The PDK used here is IHP SG13G2 with a modified .lib file: the timing, capacitance and power values were changed, while the .lef, .gds and wire RC files are unchanged. All results below are for the modified .lib, and differ from what the original PDK gives.

### src/rtl/fb_write_arbiter.sv
// Frame-buffer write-port arbiter: round-robin sharing of one 8-bit/16-bit-address
// write port among NREQ writers, plus a full-screen clear sweep that locks them out.
module fb_write_arbiter #(
  parameter int         NREQ       = 2,
  parameter int         FB_DEPTH   = 38400,
  parameter logic [7:0] CLEAR_BYTE = 8'h00
) (
  input  logic                 clock25,
  input  logic                 reset,
  input  logic [NREQ-1:0]      req_valid,
  input  logic [16*NREQ-1:0]   req_add,
  input  logic [8*NREQ-1:0]    req_data,
  output logic [NREQ-1:0]      req_ready,
  input  logic                 clear_start,
  output logic                 clear_busy,
  output logic                 clear_done,
  output logic                 oob_drop,
  output logic [15:0]          mem_add,
  output logic [7:0]           mem_out,
  output logic                 mem_write
);

  localparam int          PTR_W    = (NREQ > 1) ? $clog2(NREQ) : 1;
  localparam logic [16:0] DEPTH_X  = 17'(FB_DEPTH);
  localparam logic [15:0] LAST_ADD = 16'(FB_DEPTH - 1);

  typedef enum logic {ARB, CLEAR} state_t;

  state_t            state_p0, state_nxt;
  logic [PTR_W-1:0]  rr_ptr_p0, rr_ptr_nxt;
  logic [15:0]       clr_cnt_p0, clr_cnt_nxt;

  logic [15:0]       wr_add_p1, wr_add_nxt;
  logic [7:0]        wr_data_p1, wr_data_nxt;
  logic              vld_p1, vld_nxt;
  logic              oob_p1, oob_nxt;
  logic              busy_p1, busy_nxt;
  logic              done_p1, done_nxt;

  logic              grant_hit;
  logic [PTR_W-1:0]  grant_idx;
  logic [NREQ-1:0]   grant_oh;
  logic [15:0]       grant_add;
  logic [7:0]        grant_data;

  function automatic logic in_bounds(input logic [15:0] add);
    return ({1'b0, add} < DEPTH_X);
  endfunction

  function automatic logic [PTR_W-1:0] ptr_inc(input logic [PTR_W-1:0] p);
    if (int'(p) >= NREQ - 1)
      return '0;
    return p + 1'b1;
  endfunction

  // Round-robin search: distance k from rr_ptr, lowest distance wins.
  always_comb begin
    grant_hit  = 1'b0;
    grant_idx  = '0;
    grant_oh   = '0;
    grant_add  = '0;
    grant_data = '0;
    for (int k = 0; k < NREQ; k++) begin
      for (int i = 0; i < NREQ; i++) begin
        if (!grant_hit && req_valid[i] &&
            ((int'(rr_ptr_p0) + k == i) || (int'(rr_ptr_p0) + k == i + NREQ))) begin
          grant_hit   = 1'b1;
          grant_idx   = PTR_W'(i);
          grant_oh[i] = 1'b1;
          grant_add   = req_add[16*i +: 16];
          grant_data  = req_data[8*i +: 8];
        end
      end
    end
  end

  // Ready is a pure function of state, pointer and valids.
  always_comb begin
    req_ready = '0;
    if (!reset && (state_p0 == ARB))
      req_ready = grant_oh;
  end

  always_comb begin
    state_nxt   = state_p0;
    rr_ptr_nxt  = rr_ptr_p0;
    clr_cnt_nxt = clr_cnt_p0;
    wr_add_nxt  = wr_add_p1;
    wr_data_nxt = wr_data_p1;
    vld_nxt     = 1'b0;
    oob_nxt     = 1'b0;
    busy_nxt    = busy_p1;
    done_nxt    = 1'b0;
    case (state_p0)
      ARB: begin
        if (grant_hit) begin
          rr_ptr_nxt  = ptr_inc(grant_idx);
          wr_add_nxt  = grant_add;
          wr_data_nxt = grant_data;
          vld_nxt     = in_bounds(grant_add);
          oob_nxt     = !in_bounds(grant_add);
        end
        if (clear_start) begin
          state_nxt   = CLEAR;
          clr_cnt_nxt = '0;
          busy_nxt    = 1'b1;
        end
      end
      CLEAR: begin
        wr_add_nxt  = clr_cnt_p0;
        wr_data_nxt = CLEAR_BYTE;
        vld_nxt     = 1'b1;
        clr_cnt_nxt = clr_cnt_p0 + 16'd1;
        if (clr_cnt_p0 == LAST_ADD) begin
          state_nxt   = ARB;
          clr_cnt_nxt = '0;
          busy_nxt    = 1'b0;
          done_nxt    = 1'b1;
        end
      end
      default: state_nxt = ARB;
    endcase
  end

  // Stage p0 -> p1: control state and the registered write port.
  always_ff @(posedge clock25 or posedge reset) begin
    if (reset) begin
      state_p0   <= ARB;
      rr_ptr_p0  <= '0;
      clr_cnt_p0 <= '0;
      wr_add_p1  <= '0;
      wr_data_p1 <= '0;
      vld_p1     <= 1'b0;
      oob_p1     <= 1'b0;
      busy_p1    <= 1'b0;
      done_p1    <= 1'b0;
    end else begin
      state_p0   <= state_nxt;
      rr_ptr_p0  <= rr_ptr_nxt;
      clr_cnt_p0 <= clr_cnt_nxt;
      wr_add_p1  <= wr_add_nxt;
      wr_data_p1 <= wr_data_nxt;
      vld_p1     <= vld_nxt;
      oob_p1     <= oob_nxt;
      busy_p1    <= busy_nxt;
      done_p1    <= done_nxt;
    end
  end

  assign mem_add    = wr_add_p1;
  assign mem_out    = wr_data_p1;
  assign mem_write  = vld_p1;
  assign oob_drop   = oob_p1;
  assign clear_busy = busy_p1;
  assign clear_done = done_p1;

endmodule
### config.mk
export PLATFORM = ihp-sg13g2
export DESIGN_NAME = fb_write_arbiter
export DESIGN_NICKNAME = d
export VERILOG_FILES = /design/src/rtl/fb_write_arbiter.sv
export SDC_FILE = /design/constraint.sdc
export NUM_CORES = 1
export LEC_CHECK = 0
export BUFFER_PORTS_ARGS = -buffer_cell sg13g2_buf_2
export CORE_ASPECT_RATIO = 0.8
export CORE_MARGIN = 17
export CORE_UTILIZATION = 49
export CTS_BUF_LIST = sg13g2_buf_4
export CTS_CLUSTER_DIAMETER = 40
export DETAILED_ROUTE_END_ITERATION = 6
export LIB_FILES = /design/modified/sg13g2_stdcell_typ_1p20V_25C.lib
export PLACE_DENSITY = 0.85
export SLEW_MARGIN = 20
export SYNTH_ARGS = -nofsm -noshare
export SYNTH_HDL_FRONTEND = slang
export SYNTH_SLANG_ARGS = --single-unit
### constraint.sdc
create_clock -name clock25 -period 1.8 [get_ports clock25]
set_input_delay 0.36 -clock clock25 [delete_from_list [all_inputs] [get_ports clock25]]
set_output_delay 0.36 -clock clock25 [all_outputs]
set_load 0.02 [all_outputs]
### ihp-sg13g2_excerpts/config.mk
# From ihp-sg13g2/config.mk (excerpt)
# The design's config.mk overrides what is set with ?=.
export DONT_USE_CELLS += \
sg13g2_lgcp_1 \
sg13g2_sighold \
sg13g2_slgcp_1 \
sg13g2_dfrbp_2
export CORE_MARGIN ?= 17.5
export PLACE_DENSITY ?= 0.65
export MIN_ROUTING_LAYER    ?= Metal2
export MAX_ROUTING_LAYER    ?= Metal5
### ihp-sg13g2_excerpts/tech.lef
# From ihp-sg13g2/lef/sg13g2_tech.lef (excerpt)
LAYER Metal2
  TYPE ROUTING ;
  DIRECTION VERTICAL ;
  PITCH 0.48 ;
  WIDTH 0.20 ;
END Metal2
LAYER Metal3
  TYPE ROUTING ;
  DIRECTION HORIZONTAL ;
  PITCH 0.42 ;
  WIDTH 0.20 ;
END Metal3
LAYER Metal4
  TYPE ROUTING ;
  DIRECTION VERTICAL ;
  PITCH 0.48 ;
  WIDTH 0.20 ;
END Metal4
LAYER Metal5
  TYPE ROUTING ;
  DIRECTION HORIZONTAL ;
  PITCH 0.42 ;
  WIDTH 0.20 ;
END Metal5
# From ihp-sg13g2/lef/sg13g2_stdcell.lef (excerpt)
SITE CoreSite
  CLASS CORE ;
  SIZE 0.48 BY 3.78 ;
END CoreSite
### ihp-sg13g2_excerpts/setRC.tcl
# From ihp-sg13g2/setRC.tcl (excerpt)
# Resistance in kohm and capacitance in pF, per um of wire. Final timing uses extracted values instead.
set_layer_rc -layer Metal2 -resistance 2.53519E-03 -capacitance 1.69121E-04
set_layer_rc -layer Metal3 -resistance 1.54329E-03 -capacitance 1.82832E-04
set_layer_rc -layer Metal4 -resistance 6.31424E-04 -capacitance 1.66454E-04
set_layer_rc -layer Metal5 -resistance 6.84051E-04 -capacitance 8.57431E-05
set_wire_rc -signal -resistance 2.07259E-03 -capacitance 1.73072E-04
set_wire_rc -clock -resistance 2.48603E-03 -capacitance 1.44812E-04
### ihp-sg13g2_excerpts/modified/cells.lib
/* modified .lib (not the original values) */
/* An excerpt, not the whole library; the values are the modified ones that the flow read. Cells:
   for some kinds of gate, the type with the most instances after synthesis. Some cells of the worst
   setup path after layout are included. Delay tables are given for some arcs of that path, cut to
   the rows and columns near its slews and loads. The other tables are samples, cut to their first
   index points. Everything else is left out. */
/* /design/modified/sg13g2_stdcell_typ_1p20V_25C.lib (modified) */
library (sg13g2_stdcell_typ_1p20V_25C) {
  delay_model : table_lookup;
  capacitive_load_unit (1,pf);
  leakage_power_unit : "1pW";
  time_unit : "1ns";
  voltage_unit : "1V";
  nom_voltage : 1.2;
  power_lut_template (POWER_7x7ds1) {
    variable_1 : input_transition_time;
    variable_2 : total_output_net_capacitance;
  }
  lu_table_template (TIMING_DELAY_7x7ds1) {
    variable_1 : input_net_transition;
    variable_2 : total_output_net_capacitance;
  }
  power_lut_template (passive_POWER_7x1ds1) {
    variable_1 : input_transition_time;
  }
  cell (sg13g2_a221oi_1) {
    area : 14.5152;
    cell_leakage_power : 233.627;
    pin (Y) {
      direction : "output";
      function : "!((A1*A2)+(B1*B2)+C1)";
      max_capacitance : 0.3;
      timing () {
        related_pin : "A1";
        timing_sense : negative_unate;
        timing_type : combinational;
        cell_rise (TIMING_DELAY_7x7ds1) {
          index_1 ("0.0186, 0.0966");
          index_2 ("0.001, 0.0234");
          values ( \
            "0.111062, 0.319644", \
            "0.140542, 0.351312" \
          );
        }
      }
    }
    pin (A1) {
      direction : "input";
      capacitance : 0.00264023;
    }
    pin (A2) {
      direction : "input";
      capacitance : 0.0026722;
    }
    pin (B1) {
      direction : "input";
      capacitance : 0.00260283;
    }
    pin (B2) {
      direction : "input";
      capacitance : 0.00268833;
    }
    pin (C1) {
      direction : "input";
      capacitance : 0.00254175;
    }
  }
  cell (sg13g2_and3_1) {
    area : 12.7008;
    cell_leakage_power : 149.595;
    pin (X) {
      direction : "output";
      function : "(A*B*C)";
      max_capacitance : 0.3;
      timing () {
        related_pin : "A";
        timing_sense : positive_unate;
        timing_type : combinational;
        cell_rise (TIMING_DELAY_7x7ds1) {
          index_1 ("0.0186, 0.0966");
          index_2 ("0.001, 0.0234");
          values ( \
            "0.0899004, 0.165508", \
            "0.1217, 0.197818" \
          );
        }
      }
    }
    pin (A) {
      direction : "input";
      capacitance : 0.00294144;
    }
    pin (B) {
      direction : "input";
      capacitance : 0.00291672;
    }
    pin (C) {
      direction : "input";
      capacitance : 0.00292608;
    }
  }
  cell (sg13g2_buf_1) {
    area : 7.2576;
    cell_leakage_power : 108.111;
    pin (X) {
      direction : "output";
      function : "A";
      max_capacitance : 0.3;
    }
    pin (A) {
      direction : "input";
      capacitance : 0.0027387;
    }
  }
  cell (sg13g2_buf_2) {
    area : 9.072;
    pin (X) {
      direction : "output";
      function : "A";
      max_capacitance : 0.6;
      timing () {
        related_pin : "A";
        timing_sense : positive_unate;
        timing_type : combinational;
        cell_fall (TIMING_DELAY_7x7ds1) {
          index_1 ("0.174, 0.3294, 0.6408");
          index_2 ("0.001, 0.0468");
          values ( \
            "0.152689, 0.234243", \
            "0.195091, 0.282639", \
            "0.252465, 0.350978" \
          );
        }
      }
    }
    pin (A) {
      direction : "input";
      capacitance : 0.0031693;
    }
  }
  cell (sg13g2_dfrbpq_1) {
    area : 48.9888;
    cell_leakage_power : 520.726;
    pin (Q) {
      direction : "output";
      function : "IQ";
      max_capacitance : 0.3;
    }
    pin (CLK) {
      direction : "input";
      capacitance : 0.00335131;
      internal_power () {
        rise_power (passive_POWER_7x1ds1) {
          index_1 ("0.0186, 0.0966, 0.174");
          values ( \
            "0.0129248, 0.0124728, 0.0125037" \
          );
        }
      }
    }
    pin (D) {
      direction : "input";
      capacitance : 0.00171774;
    }
    pin (RESET_B) {
      direction : "input";
      capacitance : 0.00615486;
    }
    ff (IQ,IQN) {
      clear : "RESET_B'";
      clocked_on : "CLK";
      next_state : "D";
    }
  }
  cell (sg13g2_dfrbpq_2) {
    area : 50.8032;
    pin (Q) {
      direction : "output";
      function : "IQ";
      max_capacitance : 0.6;
      timing () {
        related_pin : "CLK";
        timing_sense : non_unate;
        timing_type : rising_edge;
        cell_rise (TIMING_DELAY_7x7ds1) {
          index_1 ("0.0186, 0.0966, 0.174");
          index_2 ("0.001, 0.0468");
          values ( \
            "0.251219, 0.358868", \
            "0.307542, 0.415177", \
            "0.346073, 0.453684" \
          );
        }
      }
    }
    pin (CLK) {
      direction : "input";
      capacitance : 0.00336266;
    }
    pin (D) {
      direction : "input";
      capacitance : 0.00172217;
    }
    pin (RESET_B) {
      direction : "input";
      capacitance : 0.00620817;
    }
    ff (IQ,IQN) {
      clear : "RESET_B'";
      clocked_on : "CLK";
      next_state : "D";
    }
  }
  cell (sg13g2_inv_1) {
    area : 5.4432;
    cell_leakage_power : 64.2633;
    pin (Y) {
      direction : "output";
      function : "!(A)";
      max_capacitance : 0.3;
      timing () {
        related_pin : "A";
        timing_sense : negative_unate;
        timing_type : combinational;
        cell_rise (TIMING_DELAY_7x7ds1) {
          index_1 ("0.0186, 0.0966");
          index_2 ("0.001, 0.0234, 0.039");
          values ( \
            "0.0224155, 0.0925376, 0.139669", \
            "0.0434184, 0.138843, 0.187853" \
          );
        }
      }
    }
    pin (A) {
      direction : "input";
      capacitance : 0.00255203;
    }
  }
  cell (sg13g2_mux2_1) {
    area : 18.144;
    cell_leakage_power : 391.679;
    pin (X) {
      direction : "output";
      function : "(!S*A0)+(S*A1)";
      max_capacitance : 0.3;
      timing () {
        related_pin : "A0";
        timing_sense : positive_unate;
        timing_type : combinational;
        cell_rise (TIMING_DELAY_7x7ds1) {
          index_1 ("0.0186, 0.0966");
          index_2 ("0.001, 0.0234, 0.039");
          values ( \
            "0.093315, 0.176728, 0.229158", \
            "0.135262, 0.219067, 0.271612" \
          );
        }
      }
    }
    pin (A0) {
      direction : "input";
      capacitance : 0.00305861;
    }
    pin (A1) {
      direction : "input";
      capacitance : 0.00317307;
    }
    pin (S) {
      direction : "input";
      capacitance : 0.00555534;
    }
  }
  cell (sg13g2_nand2_1) {
    area : 7.2576;
    cell_leakage_power : 158.429;
    pin (Y) {
      direction : "output";
      function : "!(A*B)";
      max_capacitance : 0.3;
      internal_power () {
        related_pin : "B";
        rise_power (POWER_7x7ds1) {
          index_1 ("0.0186, 0.0966, 0.174");
          index_2 ("0.001, 0.0234");
          values ( \
            "0.00187979, 0.00202197", \
            "0.00173278, 0.00189078", \
            "0.00184489, 0.00183136" \
          );
        }
      }
    }
    pin (A) {
      direction : "input";
      capacitance : 0.00303023;
    }
    pin (B) {
      direction : "input";
      capacitance : 0.00312703;
    }
  }
  cell (sg13g2_nand3_1) {
    area : 9.072;
    pin (Y) {
      direction : "output";
      function : "!(A*B*C)";
      max_capacitance : 0.3;
      timing () {
        related_pin : "B";
        timing_sense : negative_unate;
        timing_type : combinational;
        cell_rise (TIMING_DELAY_7x7ds1) {
          index_1 ("0.0186, 0.0966, 0.174, 0.3294");
          index_2 ("0.001, 0.0234");
          values ( \
            "0.0475549, 0.149883", \
            "0.0918457, 0.219641", \
            "0.11613, 0.275962", \
            "0.147965, 0.364385" \
          );
        }
      }
      timing () {
        related_pin : "C";
        timing_sense : negative_unate;
        timing_type : combinational;
        cell_fall (TIMING_DELAY_7x7ds1) {
          index_1 ("0.0966, 0.174");
          index_2 ("0.001, 0.0234, 0.039");
          values ( \
            "0.133458, 0.360258, 0.510678", \
            "0.160821, 0.402795, 0.555196" \
          );
        }
      }
    }
    pin (A) {
      direction : "input";
      capacitance : 0.00302376;
    }
    pin (B) {
      direction : "input";
      capacitance : 0.00315996;
    }
    pin (C) {
      direction : "input";
      capacitance : 0.00312813;
    }
  }
  cell (sg13g2_nand4_1) {
    area : 10.8864;
    pin (Y) {
      direction : "output";
      function : "!(A*B*C*D)";
      max_capacitance : 0.3;
      timing () {
        related_pin : "C";
        timing_sense : negative_unate;
        timing_type : combinational;
        cell_fall (TIMING_DELAY_7x7ds1) {
          index_1 ("0.174, 0.3294, 0.6408");
          index_2 ("0.001, 0.0234");
          values ( \
            "0.197648, 0.504204", \
            "0.240272, 0.579586", \
            "0.297599, 0.708094" \
          );
        }
      }
    }
    pin (A) {
      direction : "input";
      capacitance : 0.00301458;
    }
    pin (B) {
      direction : "input";
      capacitance : 0.00316086;
    }
    pin (C) {
      direction : "input";
      capacitance : 0.00318052;
    }
    pin (D) {
      direction : "input";
      capacitance : 0.00314931;
    }
  }
  cell (sg13g2_nor2_1) {
    area : 7.2576;
    cell_leakage_power : 172.481;
    pin (Y) {
      direction : "output";
      function : "!(A+B)";
      max_capacitance : 0.3;
    }
    pin (A) {
      direction : "input";
      capacitance : 0.00294946;
    }
    pin (B) {
      direction : "input";
      capacitance : 0.00283149;
    }
  }
  cell (sg13g2_nor3_2) {
    area : 16.3296;
    pin (Y) {
      direction : "output";
      function : "!(A+B+C)";
      max_capacitance : 0.6;
      timing () {
        related_pin : "A";
        timing_sense : negative_unate;
        timing_type : combinational;
        cell_rise (TIMING_DELAY_7x7ds1) {
          index_1 ("0.0186, 0.0966");
          index_2 ("0.001, 0.0468");
          values ( \
            "0.0816899, 0.32118", \
            "0.111022, 0.353189" \
          );
        }
      }
    }
    pin (A) {
      direction : "input";
      capacitance : 0.0055869;
    }
    pin (B) {
      direction : "input";
      capacitance : 0.00557925;
    }
    pin (C) {
      direction : "input";
      capacitance : 0.00540469;
    }
  }
  cell (sg13g2_o21ai_1) {
    area : 9.072;
    cell_leakage_power : 179.829;
    pin (Y) {
      direction : "output";
      function : "!((A1+A2)*B1)";
      max_capacitance : 0.3;
      timing () {
        related_pin : "A1";
        timing_sense : negative_unate;
        timing_type : combinational;
        cell_rise (TIMING_DELAY_7x7ds1) {
          index_1 ("0.0186, 0.0966, 0.174");
          index_2 ("0.001, 0.0234");
          values ( \
            "0.0868939, 0.290715", \
            "0.123953, 0.332842", \
            "0.148049, 0.368895" \
          );
        }
      }
      internal_power () {
        related_pin : "B1";
        rise_power (POWER_7x7ds1) {
          index_1 ("0.0186, 0.0966, 0.174");
          index_2 ("0.001, 0.0234");
          values ( \
            "0.00248564, 0.00323941", \
            "0.00226054, 0.00289299", \
            "0.00247817, 0.00268068" \
          );
        }
      }
    }
    pin (A1) {
      direction : "input";
      capacitance : 0.00300068;
    }
    pin (A2) {
      direction : "input";
      capacitance : 0.00297313;
    }
    pin (B1) {
      direction : "input";
      capacitance : 0.00285657;
    }
  }
  cell (sg13g2_or4_1) {
    area : 14.5152;
    cell_leakage_power : 196.092;
    pin (X) {
      direction : "output";
      function : "(A+B+C+D)";
      max_capacitance : 0.3;
      timing () {
        related_pin : "A";
        timing_sense : positive_unate;
        timing_type : combinational;
        cell_rise (TIMING_DELAY_7x7ds1) {
          index_1 ("0.0186, 0.0966");
          index_2 ("0.001, 0.0234, 0.039");
          values ( \
            "0.0938945, 0.190695, 0.252113", \
            "0.153776, 0.250364, 0.311802" \
          );
        }
      }
    }
    pin (A) {
      direction : "input";
      capacitance : 0.00315718;
    }
    pin (B) {
      direction : "input";
      capacitance : 0.00304652;
    }
    pin (C) {
      direction : "input";
      capacitance : 0.00300656;
    }
    pin (D) {
      direction : "input";
      capacitance : 0.00290639;
    }
  }
  cell (sg13g2_xnor2_1) {
    area : 14.5152;
    cell_leakage_power : 210.348;
    pin (Y) {
      direction : "output";
      function : "!(A^B)";
      max_capacitance : 0.3;
      timing () {
        related_pin : "A";
        timing_sense : non_unate;
        timing_type : combinational;
        cell_rise (TIMING_DELAY_7x7ds1) {
          index_1 ("0.0186, 0.0966");
          index_2 ("0.001, 0.0234");
          values ( \
            "0.0478686, 0.164045", \
            "0.0721053, 0.192353" \
          );
        }
      }
    }
    pin (A) {
      direction : "input";
      capacitance : 0.0075332;
    }
    pin (B) {
      direction : "input";
      capacitance : 0.00681834;
    }
  }
}
(results with the modified .lib)
# Word-level counts from Yosys, hierarchy flattened
# Index checks and enable logic that the tools add are counted.
[totals]
register_bits = 46
input_bits = 53
out_inout_bits = 30
word_cells = 83
[op_classes]
bitwise_logic = 1
muxes = 42
order_cmp = 2
add_sub_neg = 3
reduce_logical = 19
eq_ne = 7
[ops]
columns = ["operator", "count"]
rows = [
  ["2-to-1 mux 16 bit", 7],
  ["logical NOT 32 bit", 2],
  ["one-hot mux 16 bit (2 select lines)", 2],
  ["2-to-1 mux 8 bit", 5],
  ["equality test 32 x 2 -> 1 bit, second input constant", 1],
  ["equality test 32 x 3 -> 1 bit, second input constant", 1],
  ["2-to-1 mux 1 bit", 23],
  ["adder 16 x 1 -> 16 bit, second input constant", 1],
  ["equality test 16 bit, second input constant", 1],
  ["< comparator 16 bit, second input constant", 1],
  ["one-hot mux 8 bit (2 select lines)", 1],
  ["logical AND 1 bit", 8],
  ["one-hot mux 1 bit (2 select lines)", 3],
  ["logical NOT 1 bit", 5],
  ["!= test 2 bit, second input constant", 2],
  ["AND reduction 2 bit", 2],
  ["adder 1 x 1 -> 2 bit, second input constant", 1],
  ["equality test 2 bit, second input constant", 1],
  ["logical OR 1 bit", 2],
  ["2-to-1 mux 2 bit", 1],
  ["!= test 2 x 1 -> 1 bit, second input constant", 1],
  ["adder 1 bit, second input constant", 1],
  [">= comparator 1 bit, second input constant", 1],
  ["NOT 1 bit", 1],
]

# Longest topological paths before layout
[logic_depth]
word_depth = 20
mapped_depth = 6
mapped_depth_nobuf = 4

# Least setup slack after synthesis
# OpenSTA, ideal clock, no wires.
[synth_timing]
path_kind = "reg2reg"
from = "register clr_cnt_p0[0]"
to = "register clr_cnt_p0[10]"
setup_ns = 0.204
synth_period_minus_slack_ns = 1.784
arrival_ns = 1.580
required_time_ns = 1.596
stages_incl_launch_ff = 5
slack_ns = 0.016
n_path_buf = 0
cell_sequence = "dfrbpq_1 nand4_1 or4_1 or3_1 nand4_1"
[synth_via]
elab_chain_cells = 3
word_cells_on_any_way = 4
classes_between = "add/sub (1); eq/ne (1); mux (2)"
[synth_lines]
columns = ["item", "line_no", "text"]
rows = [
  ["start, declared", "31", "logic [15:0] clr_cnt_p0, clr_cnt_nxt;"],
  ["start signal, assigned", "140", "clr_cnt_p0 <= clr_cnt_nxt;"],
  ["adder 16 x 1 -> 16 bit / equality test 16 bit (equally long branches)", "113, 114", ""],
  ["2-to-1 mux 16 bit *", "114", "if (clr_cnt_p0 == LAST_ADD) begin"],
  ["one-hot mux 16 bit (2 select lines) *", "94", "case (state_p0)"],
]
# Every way passes the cells marked *; elsewhere a longest branch is shown, timed or not.
# A chain may end at the register's enable or synchronous reset.

# Final worst setup path
[layout_timing]
from = "register clr_cnt_p0[4]"
to = "register clr_cnt_p0[12]"
# Same word-level chain as after synthesis.

# The excerpt's cells in the synthesized netlist
[synth_cell_usage]
columns = ["cell", "count", "total_area_um2"]
rows = [
  ["dfrbpq_1", 46, 2253.5],
  ["o21ai_1", 45, 408.2],
  ["nand2_1", 40, 290.3],
  ["nor2_1", 33, 239.5],
  ["nand3_1", 23, 208.7],
  ["inv_1", 20, 108.9],
  ["a221oi_1", 19, 275.8],
  ["buf_1", 16, 116.1],
  ["nand4_1", 6, 65.3],
  ["xnor2_1", 4, 58.1],
  ["or4_1", 3, 43.5],
  ["mux2_1", 2, 36.3],
  ["and3_1", 2, 25.4],
  ["nor3_2", 1, 16.3],
  ["other types (14)", 63, 635.0],
  ["total", 323, 4780.9],
]

# Cell delays on the worst setup path of the routed design
# Loads are pin plus wire capacitance. Wire resistance can move a delay away from a plain table lookup.
[layout_launch]
path_kind = "reg2reg"
launch_clk_at_ns = 0.3114
[layout_arcs]
columns = ["cell", "arc", "edges", "wire_delay_in_ns", "input_slew_ns", "output_load_pF", "cell_delay_ns"]
rows = [
  ["dfrbpq_2", "CLK to Q", "rise to rise", 0.0000, 0.0591, 0.0311, 0.3511],
  ["nand3_1", "C to Y", "rise to fall", 0.0003, 0.1109, 0.0182, 0.3149],
  ["buf_2", "A to X", "fall to fall", 0.0002, 0.2794, 0.0217, 0.2201],
  ["nor3_2", "A to Y", "fall to rise", 0.0003, 0.0666, 0.0277, 0.2400],
  ["nand4_1", "C to Y", "rise to fall", 0.0004, 0.2416, 0.0037, 0.2548],
  ["nand3_1", "B to Y", "fall to rise", 0.0000, 0.1691, 0.0061, 0.1506],
]
[layout_capture]
arrival_ns = 1.8441
required_time_ns = 1.9074
slack_ns = 0.0633

(results with the modified .lib)
==> summary.md <==
| Metric | Value |
|---|---|
| Status | `completed` |
| CTS tree | `built` |
| Detailed placement HPWL | `9590 um` |
| Setup-failing EPs final | `0` |
| Min Hold Slack | `251 ps` |
| Final net count | `507` |
| Final Wtd Congestion | `0.534` |
| Syn Area/Cell | `14.8 um^2` |
| Total wire length | `11800 um` |
| Hold Crit Class | `primary input to register` |
| Vias in the first global route | `2844` |
| PD cells | `534 nW/um^2` |
| Initial core utilization | `52.3%` |
| FF-to-FF Start | `clr_cnt_p0[4]$_DFFE_PP0P_` |
| RSZ-0062 raised after global routing | `yes` |
| Required @ worst endpoint | `1910 ps` |
| Largest net degree at the start of global routing | `9` |
| Die area | `17700 um^2` |
| Worst setup EP type | `register` |
| Yosys top cell area share | `47.1%` |
| Post-synth top flop | `dfrbpq_1` |
| # DRC | `0` |
| Mapped Cells | `323` |
| Worst hold start | `req_data[15]` |
| CP startpoint | `clr_cnt_p0[4]$_DFFE_PP0P_` |
| Max Clock Skew | `6.71 ps` |
| Max frequency | `0.576 GHz` |
| Via count | `2871` |
| CTS Sinks | `46` |
| Metal3 Wirelength | `5090 um` |
| Max_cap viols | `0` |
| Max-fanout violation count | `0` |
| DR vias/cell | `6.32` |
| Post-Syn Area | `4780 um^2` |
| Post-synth cell types | `28` |
| Slew headroom | `85.5%` |
| Period minus WS final | `1740 ps` |
| Lkg Pwr | `266 nW` |
| Top cells by count, synth | `dfrbpq_1, o21ai_1, nand2_1` |
| Clock transition at path regs | `70 ps` |
| Skew-Pair Late Insertion Delay | `320 ps` |
| Fin crit share | `96.5%` |
| Num tapcells | `0` |
| Ys Warns | `1` |
| FP Rows | `22` |
| Cts bufs inserted | `9` |
| Top layer used by detailed routing | `Metal4` |
| Placeable Area | `9140 um^2` |
| Crit path arrival time | `1840 ps` |
| Antenna-violating nets left | `0` |
| Leading area contributor after synthesis | `dfrbpq_1` |
| Routed len/inst | `26.1 um` |
| Share of cells above drive strength 1 | `24.0%` |
| Synth area leaders | `dfrbpq_1, o21ai_1, nand2_1, a221oi_1, nor2_1` |
| Worst-path fanout max | `6` |
| Fraction of the yosys area taken by sequential cells | `47.1%` |
| First-pass GRT wire length | `18300 um` |
| Setup TNS | `0 ps` |
| Layout Utilization | `65.7%` |
| CTS root buffer | `buf_4` |
| Pre-antenna DRT Iters | `4` |
| Worst-Margin Slew | `365 ps` |
| Startpoint Class | `register` |
| # IOs | `83` |
| First-iteration detailed-routing DRC count | `278` |
| Slew Viols, Final | `0` |
| Syn_nets | `376` |
| Kind of critical path | `register to register` |
| N_diodes | `0` |
| Most common cell in the netlist | `dfrbpq_1` |
| VDD IR max | `9.47 mV` |
| H-tree Lvls | `3` |
| Final Hold Vio Count | `0` |
| Die H | `122 um` |
| Wl on Metal2 | `6120 um` |
| DR WL Metal4 | `625 um` |
| R2r setup slk | `60 ps` |
| Max clock buf depth | `2` |
| GRT Residual Overflow | `0` |
| Hold buffer count at CTS | `0` |
| Gr usage total | `9.25%` |
| Synth Register Bits | `46` |
| Antenna violations before repair | `0` |
| PortBufs | `82` |
| Die Wd | `144 um` |
| Area grow syn2layout | `25.7%` |
[cell type report]
| class | count | area (um^2) |
|---|---|---|
| multi-input combinational | 241 | 2330 |
| inverter | 20 | 111 |
| clock inverter | 2 | 10.9 |
| timing repair buffer | 136 | 1170 |
| clock buffer | 9 | 131 |
| fill | 477 | 3130 |
| sequential | 46 | 2260 |
[routing by layer]
metal	vias to the layer above	global-route usage (%)
Metal4	0	0.139
Metal2	1297	25.3
Metal3	131	13.5
Metal5	-	0
Metal1	1443	-
[stage by stage]
step	instance area [um^2]	instances	power (mW)	setup slack (ps)
finish	6010	454	3.21	63.3
global route	6010	454	3.34	-82.9
CTS	5970	452	3.20	49.0
detailed placement	5810	440	2.67	102
global placement	5810	440	2.64	210
floorplan	4780	323	2.35	16.4
[state kept, by name (all words and copies together) (netlist names)]
register	cells
clr_cnt_p0	16
mem_add	16
mem_out	8
clear_busy	1
clear_done	1
mem_write	1
oob_drop	1
rr_ptr_p0	1
state_p0	1
[report_power, final]
group | total (mW) | internal, mW | switching, mW
Combinational | 0.694 | 0.341 | 0.352
Clock | 0.541 | 0.297 | 0.244
Sequential | 1.97 | 1.88 | 0.0922
Total | 3.21 | 2.52 | 0.688
[path summary, 6_finish.rpt]
kind	to	cells past startpoint
max	clr_cnt_p0[12]$_DFFE_PP0P_	5
min	mem_out[7]$_DFFE_PP0P_	3
max reg2reg	clr_cnt_p0[12]$_DFFE_PP0P_	5
min reg2reg	clear_busy$_DFFE_PP0P_	2
max in group asynchronous	clr_cnt_p0[10]$_DFFE_PP0P_	4
min in group asynchronous	mem_out[2]$_DFFE_PP0P_	2
[layout by cell type (no fill, tap or decap), drive strengths merged, types with 3 or more instances in the layout]
master  instances
nand2          40
nand3          23
xor2            4
a21oi          13
nor2b           4
nor2           33
a221oi         19
nand2b         13
buf           145
dfrbpq         46
nor3           15
xnor2           4
nor4            4
nand4           6
or4             3
inv            22
o21ai          45
mux2            3
[critical path, stage by stage, from the launching register on]
cell and delay (ps):
dfrbpq_2 350, nand3_1 310, buf_2 220, nor3_2 240, nand4_1 250, nand3_1 150
[logic make-up (layout without fill, tap and decap cells)]
family / Yosys count / in the layout / share of synthesized area [%]
simple gates: 150 / 150 / 27.1
compound gates: 80 / 80 / 17.5
flops: 46 / 46 / 47.1
buf+inv: 36 / 167 / 4.71
xor+xnor: 8 / 8 / 2.43
mux: 3 / 3 / 1.18
[what timing repair did]
action	CTS	global route
gates cloned	0	0
endpoints found under the hold margin	0	0
setup buffers	1	2
pin swaps	0	3
resized for setup	2	7
setup endpoints to repair	2	6
Note: power is estimated with default switching activity, not from simulation.
